[src/rtl/i3c_bus_monitor.sv]
// I3C bus-condition monitor: deglitches SCL/SDA, emits edge pulses, detects
// START / repeated START / STOP and tracks bus busy/free/idle state.
module i3c_bus_monitor #(
  parameter int unsigned FilterCycles = 2,
  parameter int unsigned CntWidth     = 20
) (
  input  logic                clk_i,
  input  logic                rst_i,
  input  logic                enable_i,
  input  logic                scl_i,
  input  logic                sda_i,
  input  logic [CntWidth-1:0] t_free_i,
  input  logic [CntWidth-1:0] t_idle_i,
  output logic                scl_o,
  output logic                sda_o,
  output logic                scl_posedge_o,
  output logic                scl_negedge_o,
  output logic                sda_posedge_o,
  output logic                sda_negedge_o,
  output logic                start_det_o,
  output logic                rstart_det_o,
  output logic                stop_det_o,
  output logic                bus_busy_o,
  output logic                bus_free_o,
  output logic                bus_idle_o
);

  typedef enum logic {
    ST_WAIT,
    ST_BUSY
  } state_e;

  localparam logic [3:0]          FiltLimit = 4'(FilterCycles);
  localparam logic [CntWidth-1:0] CntOne    = CntWidth'(1);

  // Index 0 is SCL, index 1 is SDA.
  logic [1:0] raw;
  logic [1:0] filt_q, filt_d;
  logic [3:0] mcnt_q [2];
  logic [3:0] mcnt_d [2];
  logic [1:0] rise, fall;

  state_e              state_q, state_d;
  logic [CntWidth-1:0] cnt_q, cnt_d;
  logic                start_cond, stop_cond, scl_stable_high;
  logic                start_d, rstart_d, stop_d;
  logic                start_q, rstart_q, stop_q;
  logic                scl_pos_q, scl_neg_q, sda_pos_q, sda_neg_q;

  assign raw = {sda_i, scl_i};

  always_comb begin
    filt_d = filt_q;
    for (int unsigned i = 0; i < 2; i++) begin
      mcnt_d[i] = '0;
      if (raw[i] != filt_q[i]) begin
        if (mcnt_q[i] + 4'd1 == FiltLimit) begin
          filt_d[i] = raw[i];
        end else begin
          mcnt_d[i] = mcnt_q[i] + 4'd1;
        end
      end
    end
  end

  assign rise = filt_d & ~filt_q;
  assign fall = ~filt_d & filt_q;

  // Conditions are judged on the filtered transition being registered this edge.
  assign scl_stable_high = filt_q[0] & filt_d[0];
  assign start_cond      = fall[1] & scl_stable_high;
  assign stop_cond       = rise[1] & scl_stable_high;

  always_comb begin
    state_d  = state_q;
    cnt_d    = cnt_q;
    start_d  = 1'b0;
    rstart_d = 1'b0;
    stop_d   = 1'b0;
    if (!enable_i) begin
      state_d = ST_WAIT;
      cnt_d   = '0;
    end else begin
      case (state_q)
        ST_WAIT: begin
          if (start_cond) begin
            state_d = ST_BUSY;
            start_d = 1'b1;
            cnt_d   = '0;
          end else if (&filt_q) begin
            cnt_d = (&cnt_q) ? cnt_q : cnt_q + CntOne;
          end else begin
            cnt_d = '0;
          end
        end
        ST_BUSY: begin
          cnt_d = '0;
          if (start_cond) begin
            rstart_d = 1'b1;
          end else if (stop_cond) begin
            stop_d  = 1'b1;
            state_d = ST_WAIT;
          end
        end
        default: begin
          state_d = ST_WAIT;
          cnt_d   = '0;
        end
      endcase
    end
  end

  always_ff @(posedge clk_i) begin
    if (rst_i) begin
      filt_q    <= '1;
      mcnt_q[0] <= '0;
      mcnt_q[1] <= '0;
      state_q   <= ST_WAIT;
      cnt_q     <= '0;
      start_q   <= 1'b0;
      rstart_q  <= 1'b0;
      stop_q    <= 1'b0;
      scl_pos_q <= 1'b0;
      scl_neg_q <= 1'b0;
      sda_pos_q <= 1'b0;
      sda_neg_q <= 1'b0;
    end else begin
      filt_q    <= filt_d;
      mcnt_q[0] <= mcnt_d[0];
      mcnt_q[1] <= mcnt_d[1];
      state_q   <= state_d;
      cnt_q     <= cnt_d;
      start_q   <= start_d;
      rstart_q  <= rstart_d;
      stop_q    <= stop_d;
      scl_pos_q <= rise[0];
      scl_neg_q <= fall[0];
      sda_pos_q <= rise[1];
      sda_neg_q <= fall[1];
    end
  end

  assign scl_o         = filt_q[0];
  assign sda_o         = filt_q[1];
  assign scl_posedge_o = scl_pos_q;
  assign scl_negedge_o = scl_neg_q;
  assign sda_posedge_o = sda_pos_q;
  assign sda_negedge_o = sda_neg_q;
  assign start_det_o   = start_q;
  assign rstart_det_o  = rstart_q;
  assign stop_det_o    = stop_q;
  assign bus_busy_o    = (state_q == ST_BUSY);
  assign bus_free_o    = (state_q == ST_WAIT) && (cnt_q >= t_free_i);
  assign bus_idle_o    = (state_q == ST_WAIT) && (cnt_q >= t_idle_i);

endmodule
[config.mk]
export PLATFORM = ihp-sg13g2
export DESIGN_NAME = i3c_bus_monitor
export DESIGN_NICKNAME = d
export VERILOG_FILES = /design/src/rtl/i3c_bus_monitor.sv
export SDC_FILE = /design/constraint.sdc
export NUM_CORES = 1
export LEC_CHECK = 0
export ABC_CLOCK_PERIOD_IN_PS = 1900
export BUFFER_PORTS_ARGS = -buffer_cell sg13g2_buf_2
export CAP_MARGIN = 20
export CORE_MARGIN = 20
export CORE_UTILIZATION = 42
export CTS_BUF_LIST = sg13g2_buf_4
export DETAILED_ROUTE_END_ITERATION = 12
export PLACE_DENSITY_LB_ADDON = 0.2
export SLEW_MARGIN = 30
export SYNTH_ARGS = -nofsm -noshare
export SYNTH_HDL_FRONTEND = slang
export SYNTH_SLANG_ARGS = --single-unit
export TNS_END_PERCENT = 5
[constraint.sdc]
create_clock -name clk_i -period 1.9 [get_ports clk_i]
set_input_delay 0.38 -clock clk_i [delete_from_list [all_inputs] [get_ports clk_i]]
set_output_delay 0.38 -clock clk_i [all_outputs]
set_load 0.05 [all_outputs]
==> summary.md, run 1 <==
| Metric | Value |
|---|---|
| Primary FF master, synth | dfrbpq_1 |
| Min Hold Slack | 0.299 ns |
| Vias per cell | 5.76 |
| # Max-Cap Violations | 0 |
| Leakage | 312 nW |
| Setup crit end kind | output pin |
| Place WS | 0.197 ns |
| First-pass GRT wire length | 14,800 um |
| Register clock-pin slew on the reported worst setup and hold paths | 0.04 ns |
| CP Launch Type | flop |
| CTS tree | built |
| Die Footprint | 20,900 um2 |
| Clock Tree Buf Depth | 2 |
| Post-synthesis cell type count | 31 |
| CTS root buf | buf_4 |
| P per Cell Area | 293 nW/um2 |
| Layout Nets | 475 |
| Overall power | 1.61 mW |
| Maximum VDD drop | 0.00406 V |
| Critical Path Fanout Max | 7 |
| First DRT Iteration DRCs | 191 |
| Ratio of cells with drive above 1 in the final layout | 0.163 |
| Initial antenna violation count | 0 |
| GRT Resource Usage Total | 0.0619 |
| Final worst slack | 0.152 ns |
| Placed insts | 417 |
| Worst Tran Pin Value | 0.281 ns |
| DRC errors left | 0 |
| Hold crit path type | flop to flop |
| Post-layout instance area | 5500 um2 |
| Drt pass-1 iters | 4 |
| RePlAce Congestion | 0.506 |
| Worst EP arrival | 1.37 ns |
| Fin cells | 430 |
| Fin. Hold Viols | 0 |
| Largest net degree at the start of global routing | 9 |
| RSZ-0062 raised after global routing | false |
| Final Setup Violations | 0 |
| Max_slew headroom | 0.888 |
| Clock Latency Late Sink | 0.23 ns |
| Synthesized flop and latch total | 38 |
| Syn-to-layout area delta | 20.0% |
| Post-route minimum period | 1.75 ns |
| Row cnt | 26 |
| F_max | 0.572 GHz |
| Synthesis Warnings | 1 |
| Post-Synthesis Cell Area | 4580 um2 |
| Vias | 2,475 |
| Sequential area share after synthesis | 0.406 |
| Antenna Cells | 0 |
| Final WL | 9270 um |
| Final period util | 0.920 |
| Inserted Clock Buffers | 9 |
| Hold Buf Count CTS | 0 |
| Core Footprint | 10,200 um2 |
| Sum Neg Setup Slack | 0 ns |
| Routed length per placed instance | 21.6 um |
| Die X | 144 um |
| Cell count after synthesis | 319 |
| Number of global-route vias before repair | 2,442 |
| N_taps | 0 |
| I/O pin cnt | 57 |
| Starting density of the core | 0.448 |
| H-Tree Level Count | 3 |
| Chip height | 144 um |
| Final Slew Violations | 0 |
| Setup CP Type | flop to output pin |
| Max-fanout violation count | 0 |
| Required @ worst endpoint | 1.52 ns |
| Grt ovf | 0 |
| Clock Skews | 0.00432 ns |
| Status | complete, no violations |
| Dpl cell area | 5340 um2 |
| CTS sink count | 38 |
| IO buf count | 56 |
| HPWL Detailed | 7570 um |
| Antenna-violating nets left | 0 |
| Syn Area/Cell | 14.4 um2 |
| Post-layout util | 0.537 |
-- synthesized netlist by cell type, types with 3 or more instances --
| cell type | n | share of area |
|---|---|---|
| and4_1 | 3 | 0.0095 |
| inv_1 | 27 | 0.032 |
| nand2b_1 | 29 | 0.057 |
| a22oi_1 | 5 | 0.012 |
| xor2_1 | 10 | 0.032 |
| nand2_1 | 16 | 0.025 |
| and3_1 | 4 | 0.011 |
| buf_1 | 3 | 0.0048 |
| nor2_1 | 16 | 0.025 |
| nor3_1 | 16 | 0.032 |
| nand4_1 | 10 | 0.024 |
| nand3_1 | 11 | 0.022 |
| nor2b_1 | 25 | 0.050 |
| a21oi_1 | 32 | 0.063 |
| o21ai_1 | 24 | 0.048 |
| a221oi_1 | 5 | 0.016 |
| nand3b_1 | 4 | 0.011 |
| a21o_1 | 3 | 0.0083 |
| and2_1 | 5 | 0.0099 |
| xnor2_1 | 13 | 0.041 |
| buf_8 | 3 | 0.015 |
| nor4_1 | 7 | 0.017 |
| dfrbpq_1 | 38 | 0.41 |
-- cells by family after synthesis --
logic type | after synthesis | synth area share
simple gates | 153 | 0.313
compound gates | 69 | 0.147
flops | 38 | 0.406
buf+inv | 34 | 0.0554
xor+xnor | 23 | 0.0729
mux | 1 | 0.00396
other cells | 1 | 0.00158
-- path summary, 6_finish.rpt --
path / startpoint / end / slack [ns] / depth (start not counted)
hold / removal: mcnt_q[0][0] / mcnt_q[0][0] / 0.30 / 1
setup / recovery: cnt_q[11] / bus_idle_o / 0.15 / 7
setup reg to reg: cnt_q[5] / cnt_q[19] / 0.36 / 6
hold reg to reg: mcnt_q[0][0] / mcnt_q[0][0] / 0.30 / 1
-- what timing repair did --
item                       CTS  global route
setup endpoints to repair    0             1
setup buffers                0             2
gates resized for setup      0             2
-- worst max-delay path, stage by stage, from the launching register on --
cell and delay [ns]:
dfrbpq_1 0.26, nor2b_1 0.17, o21ai_1 0.09, and4_1 0.11, nor4_1 0.15, o21ai_1 0.08, o21ai_1 0.11, buf_2 0.18
-- layer usage --
metal / track usage / routed length, um / up-vias
Metal5: 0 / 21 / -
Metal4: 0 / 228 / 2
Metal3: 0.0887 / 3500 / 57
Metal2: 0.169 / 5520 / 1097
Metal1: - / - / 1319
-- report_power, final --
group / switching [mW] / total, mW / internal (mW)
combinational: 0.0815 / 0.145 / 0.0634
clock: 0.186 / 0.363 / 0.177
sequential: 0.0112 / 1.11 / 1.09
total: 0.278 / 1.61 / 1.33
-- registers in the layout, indices dropped and copies added (netlist names) --
signal and count:
rstart_det_o 1, bus_busy_o 1, cnt_q 20, filt_q 2, sda_posedge_o 1, sda_negedge_o 1
scl_posedge_o 1, stop_det_o 1, start_det_o 1, mcnt_q 8, scl_negedge_o 1
-- placed cells by master (no fill, tap or decap), types with 2 or more instances in the layout --
cell	n
inv_1	29
buf_1	13
buf_4	9
and3_1	4
dfrbpq_1	36
nor3_1	16
or2_1	2
nand2_1	16
xnor2_1	13
or3_1	2
o21ai_1	24
dfrbpq_2	2
nor2b_1	25
nor4_1	7
nand2b_1	29
a221oi_1	5
a21oi_1	32
nor2_1	16
tiehi	38
xor2_1	10
nand4_1	10
and4_1	3
and2_1	5
a21o_1	3
nand3_1	11
a22oi_1	5
nand3b_1	4
buf_2	57
-- final cells by class --
class	instances	area, um2
Clock inverter	2	10.9
Multi-Input combinational cell	246	2460
Fill cell	617	4740
Clock buffer	9	131
Inverter	27	147
Tie cell	38	276
Timing Repair Buffer	70	611
Sequential cell	38	1870
Note: power is estimated with default switching activity, not from simulation.
==> run 2, diff against run 1 <==
- CORE_UTILIZATION: 42 -> 57
- GPL_ROUTABILITY_DRIVEN: not set -> 0
- SKIP_CTS_REPAIR_TIMING: not set -> 1
==> summary.md, run 2 (synthesis results as in run 1) <==
| Metric | Value |
|---|---|
| Worst EP arrival | 1.36 ns (was 1.37 ns) |
| Maximum VDD drop | 0.00254 V (was 0.00406 V) |
| Largest net degree at the start of global routing | 9 (unchanged) |
| CP top delay family | simple AND/OR/NAND/NOR gates (unchanged) |
| FF-to-FF setup slack | 0.45 ns (was 0.36 ns) |
| Hold crit path type | flop to flop (unchanged) |
| Number of global-route vias before repair | 2,384 (was 2,442) |
| Metal4 Routed Length | 217 um (was 228 um) |
| I/O pin cnt | 57 (unchanged) |
| Syn-to-layout area delta | 19.9% (was 20.0%) |
| Row cnt | 23 (was 26) |
| CTS sink count | 38 (unchanged) |
| Leakage | 165 nW (was 312 nW) |
| F_max | 0.574 GHz (was 0.572 GHz) |
| Drt pass-1 iters | 4 (unchanged) |
| Max-fanout violation count | 0 (unchanged) |
| CP Depth | 7 (unchanged) |
| Setup crit end kind | output pin (unchanged) |
| Die X | 130 um (was 144 um) |
| RSZ-0062 raised after global routing | false (unchanged) |
| Clock Latency Late Sink | 0.22 ns (was 0.23 ns) |
| Final Setup Violations | 0 (unchanged) |
| Chip height | 130 um (was 144 um) |
| IO buf count | 56 (unchanged) |
| GRT busiest layer | Metal2 (unchanged) |
| First DRT Iteration DRCs | 114 (was 191) |
| Setup CP Type | flop to output pin (unchanged) |
| Register clock-pin slew on the reported worst setup and hold paths | 0.04 ns (about the same) |
| Core Footprint | 7760 um2 (was 10,200 um2) |
| Grt Metal3 use | 0.111 (was 0.0887) |
| Ratio of cells with drive above 1 in the final layout | 0.156 (was 0.163) |
| Antenna-violating nets left | 0 (unchanged) |
| GR Layer Usage Metal4 | 0 (unchanged) |
| N_taps | 0 (unchanged) |
| Sum Neg Setup Slack | 0 ns (unchanged) |
| H-Tree Level Count | 3 (unchanged) |
| Vias | 2,398 (was 2,475) |
| CP Launch Type | flop (unchanged) |
| R2R depth | 6 (unchanged) |
| Max reg flops | 20 (unchanged) |
| Power share of the combinational group | 0.090 (about the same) |
| Post-route minimum period | 1.74 ns (was 1.75 ns) |
| CP peak stage delay | 0.25 ns (was 0.26 ns) |
| WL Metal3 | 3830 um (was 3500 um) |
| Power Internal | 1.33 mW (about the same) |
| Layout Nets | 475 (unchanged) |
| Placed insts | 419 (was 417) |
| Required @ worst endpoint | 1.52 ns (about the same) |
| Biggest register | cnt_q (unchanged) |
| DRC errors left | 0 (unchanged) |
| Worst Tran Pin Value | 0.282 ns (was 0.281 ns) |
| First-pass GRT wire length | 13,800 um (was 14,800 um) |
| Clock Tree Buf Depth | 2 (unchanged) |
| Worst r2r src | cnt_q[5] (unchanged) |
| Metal2 Use GR | 0.186 (was 0.169) |
| Worst reg2reg endpoint | cnt_q[11] (was cnt_q[19]) |
| CP startpoint | cnt_q[11] (unchanged) |
| Vias per cell | 5.58 (was 5.76) |
| Leading cell type in the layout, fill and taps excluded | buf_2 (unchanged) |
| Critical Path Fanout Max | 7 (unchanged) |
| Crit-path most repeated cell | o21ai_1 (unchanged) |
| Routed length per placed instance | 20.3 um (was 21.6 um) |
| Clock Skews | 0.00654 ns (was 0.00432 ns) |
| Overall power | 1.61 mW (about the same) |
| Final WL | 8740 um (was 9270 um) |
| Most frequent cells in the layout | buf_2 (56), dfrbpq_1 (38), tiehi (38), a21oi_1 (32) (was buf_2 (57), tiehi (38), dfrbpq_1 (36), a21oi_1 (32)) |
| Top flop regs | cnt_q: 20 flops, mcnt_q: 8 flops, filt_q: 2 flops (unchanged) |
| Worst Path Buf+Inv | 1 (unchanged) |
| Fin cells | 430 (unchanged) |
| # Max-Cap Violations | 0 (unchanged) |
| Max_slew headroom | 0.888 (about the same) |
| Fin. Hold Viols | 0 (unchanged) |
| P per Cell Area | 293 nW/um2 (about the same) |
| Grt ovf | 0 (unchanged) |
| Sw Share | 0.172 (was 0.173) |
| Antenna Cells | 0 (unchanged) |
| CTS root buf | buf_4 (unchanged) |
| Fill cells | 387 (was 617) |
| Wl on Metal2 | 4700 um (was 5520 um) |
| GRT Resource Usage Total | 0.0718 (was 0.0619) |
| Crit path to | bus_idle_o (unchanged) |
| HPWL Detailed | 7190 um (was 7570 um) |
| Clock power frac | 0.224 (was 0.225) |
| Crit path cell chain | nor2b_1, o21ai_1, and4_1, nor4_1, o21ai_1, o21ai_1, buf_2 (unchanged) |
| Die Footprint | 16,800 um2 (was 20,900 um2) |
| CTS tree | built (unchanged) |
| Final Slew Violations | 0 (unchanged) |
| Seq pwr share | 0.686 (was 0.685) |
| Switching power | 277 uW (was 278 uW) |
| Inserted Clock Buffers | 9 (unchanged) |
| Initial antenna violation count | 0 (unchanged) |
| Worst path slowest cell | dfrbpq_1 (unchanged) |
| Status | complete, no violations (unchanged) |
| Final period util | 0.917 (was 0.920) |
| Starting density of the core | 0.590 (was 0.448) |
run 2: through the flow:
| stage | area [um2] | util | hold slack, ns | worst slack [ns] |
|---|---|---|---|---|
| after CTS | 5490 | 0.708 | 0.301 | 0.143 |
| after detailed placement | 5350 | 0.690 | 0.291 | 0.236 |
| after global placement | 5350 | 0.690 | 0.288 | 0.238 |
| after floorplan | 4850 | - | 0.268 | 0.239 |
| final | 5490 | 0.708 | 0.302 | 0.157 |
| after global routing | 5490 | 0.708 | 0.307 | 0.0249 |
run 2: cell type report:
| type | instances | area, um2 | share of cell area |
|---|---|---|---|
| multi-input combinational | 246 | 2460 | 0.447 |
| inverter | 27 | 147 | 0.0268 |
| sequential | 38 | 1860 | 0.339 |
| clock inverter | 2 | 10.9 | 0.00198 |
| tie | 38 | 276 | 0.0502 |
| clock buffer | 9 | 131 | 0.0238 |
| timing repair buffer | 70 | 610 | 0.111 |
run 2: power groups by stage:
stage,clock network [mW],registers (mW),logic (mW)
after floorplan,0,1.13,0.0738
after global placement,0,1.12,0.139
after detailed placement,0,1.12,0.143
after CTS,0.367,1.11,0.143
after global routing,0.398,1.11,0.159
final,0.361,1.11,0.145
run 2: worst min-delay path by stage:
| stage | slack, ns | depth (start not counted) | start | end |
|---|---|---|---|---|
| 6_report | 0.30 | 1 | mcnt_q[0][0] | mcnt_q[0][0] |
| 4_1_cts | 0.30 | 1 | mcnt_q[0][0] | mcnt_q[0][0] |
| 3_3_place_gp | 0.29 | 1 | mcnt_q[0][0] | mcnt_q[0][0] |
| 2_1_floorplan | 0.27 | 1 | mcnt_q[0][4] | mcnt_q[0][4] |
| 5_1_grt | 0.31 | 2 | scl_i | scl_negedge_o |
| 3_5_place_dp | 0.29 | 1 | mcnt_q[0][4] | mcnt_q[0][4] |
run 2: metal layers:
| layer | share of wire | up-vias |
|---|---|---|
| Metal5 | 0 | - |
| Metal4 | 0.025 | 0 |
| Metal3 | 0.44 | 45 |
| Metal2 | 0.54 | 1035 |
| Metal1 | - | 1318 |
==> run 3, diff against run 2 <==
- ABC_AREA: not set -> 1
==> summary.md, run 3 <==
| Metric | Value |
|---|---|
| F_max | 0.516 GHz (was 0.574 GHz) |
| Register clock-pin slew on the reported worst setup and hold paths | 0.04 ns (about the same) |
| Failing checks | negative setup slack |
| Dpl cell area | 5360 um2 (was 5350 um2) |
| Post-Synthesis Cell Area | 4580 um2 (about the same) |
| Grt ovf | 0 (unchanged) |
| Drt pass-1 iters | 4 (unchanged) |
| N_taps | 0 (unchanged) |
| Most common cell in the synthesized netlist | inv_1 (was dfrbpq_1) |
| Cell count after synthesis | 356 (was 319) |
| I/O pin cnt | 57 (unchanged) |
| Core Footprint | 7420 um2 (was 7760 um2) |
| Place WS | -0.0181 ns (was 0.236 ns) |
| Syn Area/Cell | 12.9 um2 (was 14.4 um2) |
| Critical Path Fanout Max | 4 (was 7) |
| Max reg flops | 20 (unchanged) |
| Worst hold endpoint | mcnt_q[0][0] (unchanged) |
| Setup crit end kind | output pin (unchanged) |
| Inserted Clock Buffers | 9 (unchanged) |
| Antenna-violating nets left | 0 (unchanged) |
| Overall power | 1.66 mW (was 1.61 mW) |
| # Max-Cap Violations | 0 (unchanged) |
| Syn-to-layout area delta | 23.3% (was 19.9%) |
| Hold Crit Start | mcnt_q[0][0] (unchanged) |
| Hold crit path type | flop to flop (unchanged) |
| Required @ worst endpoint | 1.52 ns (about the same) |
| CTS root buf | buf_4 (unchanged) |
| Largest area contributor in the netlist | dfrbpq_1 (unchanged) |
| Worst EP arrival | 1.56 ns (was 1.36 ns) |
| Sequential area share after synthesis | 0.407 (was 0.406) |
| Most frequent cells after synthesis | inv_1 (69), nand2_1 (62), dfrbpq_1 (38), nor2_1 (38), nand3_1 (21) (was dfrbpq_1 (38), a21oi_1 (32), nand2b_1 (29), inv_1 (27), nor2b_1 (25)) |
| Post-layout instance area | 5640 um2 (was 5490 um2) |
| CTS tree | built (unchanged) |
| Worst hold path depth | 1 (unchanged) |
| Final worst slack | -0.0385 ns (was 0.157 ns) |
| RSZ-0062 raised after global routing | true (was false) |
| Primary FF master, synth | dfrbpq_1 (unchanged) |
| Die Footprint | 16,800 um2 (about the same) |
| GR Layer Usage Metal4 | 0 (unchanged) |
| Max_slew headroom | 0.903 (was 0.888) |
| Initial antenna violation count | 0 (unchanged) |
| Setup CP Type | flop to output pin (unchanged) |
| Final WL | 8650 um (was 8740 um) |
| Biggest register | cnt_q (unchanged) |
| Post-synthesis cell type count | 27 (was 31) |
| IO buf count | 56 (unchanged) |
| Chip height | 130 um (about the same) |
| GRT Resource Usage Total | 0.0705 (was 0.0718) |
| HPWL Detailed | 7040 um (was 7190 um) |
| Vias | 2,448 (was 2,398) |
| Post-synth top area share | 0.407 (was 0.406) |
| Most frequent cells in the layout | inv_1 (70), nand2_1 (57), buf_2 (54), nor2_1 (38), tiehi (38) (was buf_2 (56), dfrbpq_1 (38), tiehi (38), a21oi_1 (32)) |
| Post-layout util | 0.760 (was 0.708) |
| Starting density of the core | 0.617 (was 0.590) |
| Vias per cell | 5.19 (was 5.58) |
| Leading cell type in the layout, fill and taps excluded | inv_1 (was buf_2) |
| Synthesized flop and latch total | 38 (unchanged) |
| First-pass GRT wire length | 13,800 um (about the same) |
| Number of global-route vias before repair | 2,447 (was 2,384) |
| CTS sink count | 38 (unchanged) |
| Final Setup Violations | 2 (was 0) |
| Final period util | 1.02 (was 0.917) |
| Status | complete, but fails checks (was complete, no violations) |
| H-Tree Level Count | 3 (unchanged) |
| Worst Tran Pin Value | 0.243 ns (was 0.282 ns) |
| FF-to-FF setup slack | -0.01 ns (was 0.45 ns) |
| Fin. Hold Viols | 0 (unchanged) |
| Top flop regs | cnt_q: 20 flops, mcnt_q: 8 flops, filt_q: 2 flops (unchanged) |
| Row cnt | 22 (was 23) |
| Post-route minimum period | 1.94 ns (was 1.74 ns) |
| Clock Tree Buf Depth | 2 (unchanged) |
| Leakage | 140 nW (was 165 nW) |
| Final Slew Violations | 0 (unchanged) |
| Worst r2r src | cnt_q[1] (was cnt_q[5]) |
| Top cells by area, synth | dfrbpq_1 (41%), nand2_1 (9.8%), inv_1 (8.2%) (was dfrbpq_1 (41%), a21oi_1 (6.3%), nand2b_1 (5.7%)) |
| Antenna Cells | 0 (unchanged) |
| R2R depth | 13 (was 6) |
| Routed length per placed instance | 18.3 um (was 20.3 um) |
| First DRT Iteration DRCs | 100 (was 114) |
| Die X | 130 um (about the same) |
| Ratio of cells with drive above 1 in the final layout | 0.203 (was 0.156) |
| Clock Skews | 0.00272 ns (was 0.00654 ns) |
| CP Launch Type | flop (unchanged) |
| Max-fanout violation count | 0 (unchanged) |
| P per Cell Area | 295 nW/um2 (was 293 nW/um2) |
| GRT busiest layer | Metal2 (unchanged) |
| Grt Metal3 use | 0.0996 (was 0.111) |
| Synthesis Warnings | 1 (unchanged) |
| DRC errors left | 0 (unchanged) |
| Layout Nets | 517 (was 475) |
| Metal2 Use GR | 0.195 (was 0.186) |
| Worst reg2reg endpoint | cnt_q[12] (was cnt_q[11]) |
| Clock Latency Late Sink | 0.23 ns (was 0.22 ns) |
| Largest net degree at the start of global routing | 9 (unchanged) |
| Maximum VDD drop | 0.00270 V (was 0.00254 V) |
run 3: changes by cell type after synthesis, sizes merged, moves of 4 or more:
cell	delta
a21oi	-5
a221oi	-5
a22oi	+9
inv	+44
nand2	+46
nand2b	-21
nand3	+10
nand4	-5
nor2	+22
nor2b	-16
o21ai	-12
xnor2	-7
xor2	-4
run 3: area by class of cell:
cell class	instances	area, um2
inverter	71	396
timing repair buffer	72	700
sequential	38	1860
clock inverter	2	10.9
multi-input combinational	242	2270
fill	357	1780
clock buffer	9	131
tie	38	276
run 3: kinds of logic (layout without fill, tap and decap cells):
family | after synthesis | after routing | share of synthesized area
other | 1 | 38 | 0.00159
flip-flops | 38 | 38 | 0.407
AO/OA/AOI/OAI | 56 | 56 | 0.131
buffers and inverters | 75 | 154 | 0.101
XOR/XNOR | 12 | 12 | 0.0381
AND/OR/NAND/NOR | 174 | 174 | 0.321
run 3: worst max path at each step:
stage	start	endpoint	slack, ns	depth (start not counted)
global placement	t_free_i[0]	bus_free_o	0.004	17
floorplan	cnt_q[1]	cnt_q[10]	0.08	12
CTS	cnt_q[1]	bus_free_o	-0.17	18
global route	cnt_q[1]	cnt_q[12]	-0.21	13
detailed placement	t_free_i[0]	bus_free_o	-0.02	17
finish	cnt_q[0]	bus_free_o	-0.04	16
run 3: through the flow:
stage	hold WS, ns	std cells	setup TNS, ns
finish	0.287	472	-0.0484
global route	0.303	472	-2.58
CTS	0.290	467	-0.260
detailed placement	0.278	456	-0.0181
global placement	0.275	456	0
floorplan	0.258	393	0
run 3: critical path: stages, from the launching register on:
cell and delay (ns):
dfrbpq_1 0.21, buf_8 0.09, o21ai_1 0.09, nand2_1 0.08
o21ai_1 0.10, nand2_1 0.06, o21ai_1 0.05, a21oi_1 0.09
nand2_1 0.06, nand2_2 0.06, nand2_2 0.04, nand2_2 0.05
nand2_2 0.03, nand3_1 0.08, nand2_1 0.06, a21oi_2 0.07
buf_8 0.10
run 3: metal layers:
| layer | vias to the layer above | wire length, um | part of all wire |
|---|---|---|---|
| Metal5 | - | 0 | 0 |
| Metal4 | 0 | 335 | 0.039 |
| Metal3 | 66 | 3330 | 0.39 |
| Metal2 | 1012 | 4980 | 0.58 |
| Metal1 | 1370 | - | - |
run 3: power breakdown:
part,internal [mW],switching [mW]
Sequential,1.10,0.0141
Combinational,0.0741,0.112
Clock,0.177,0.184
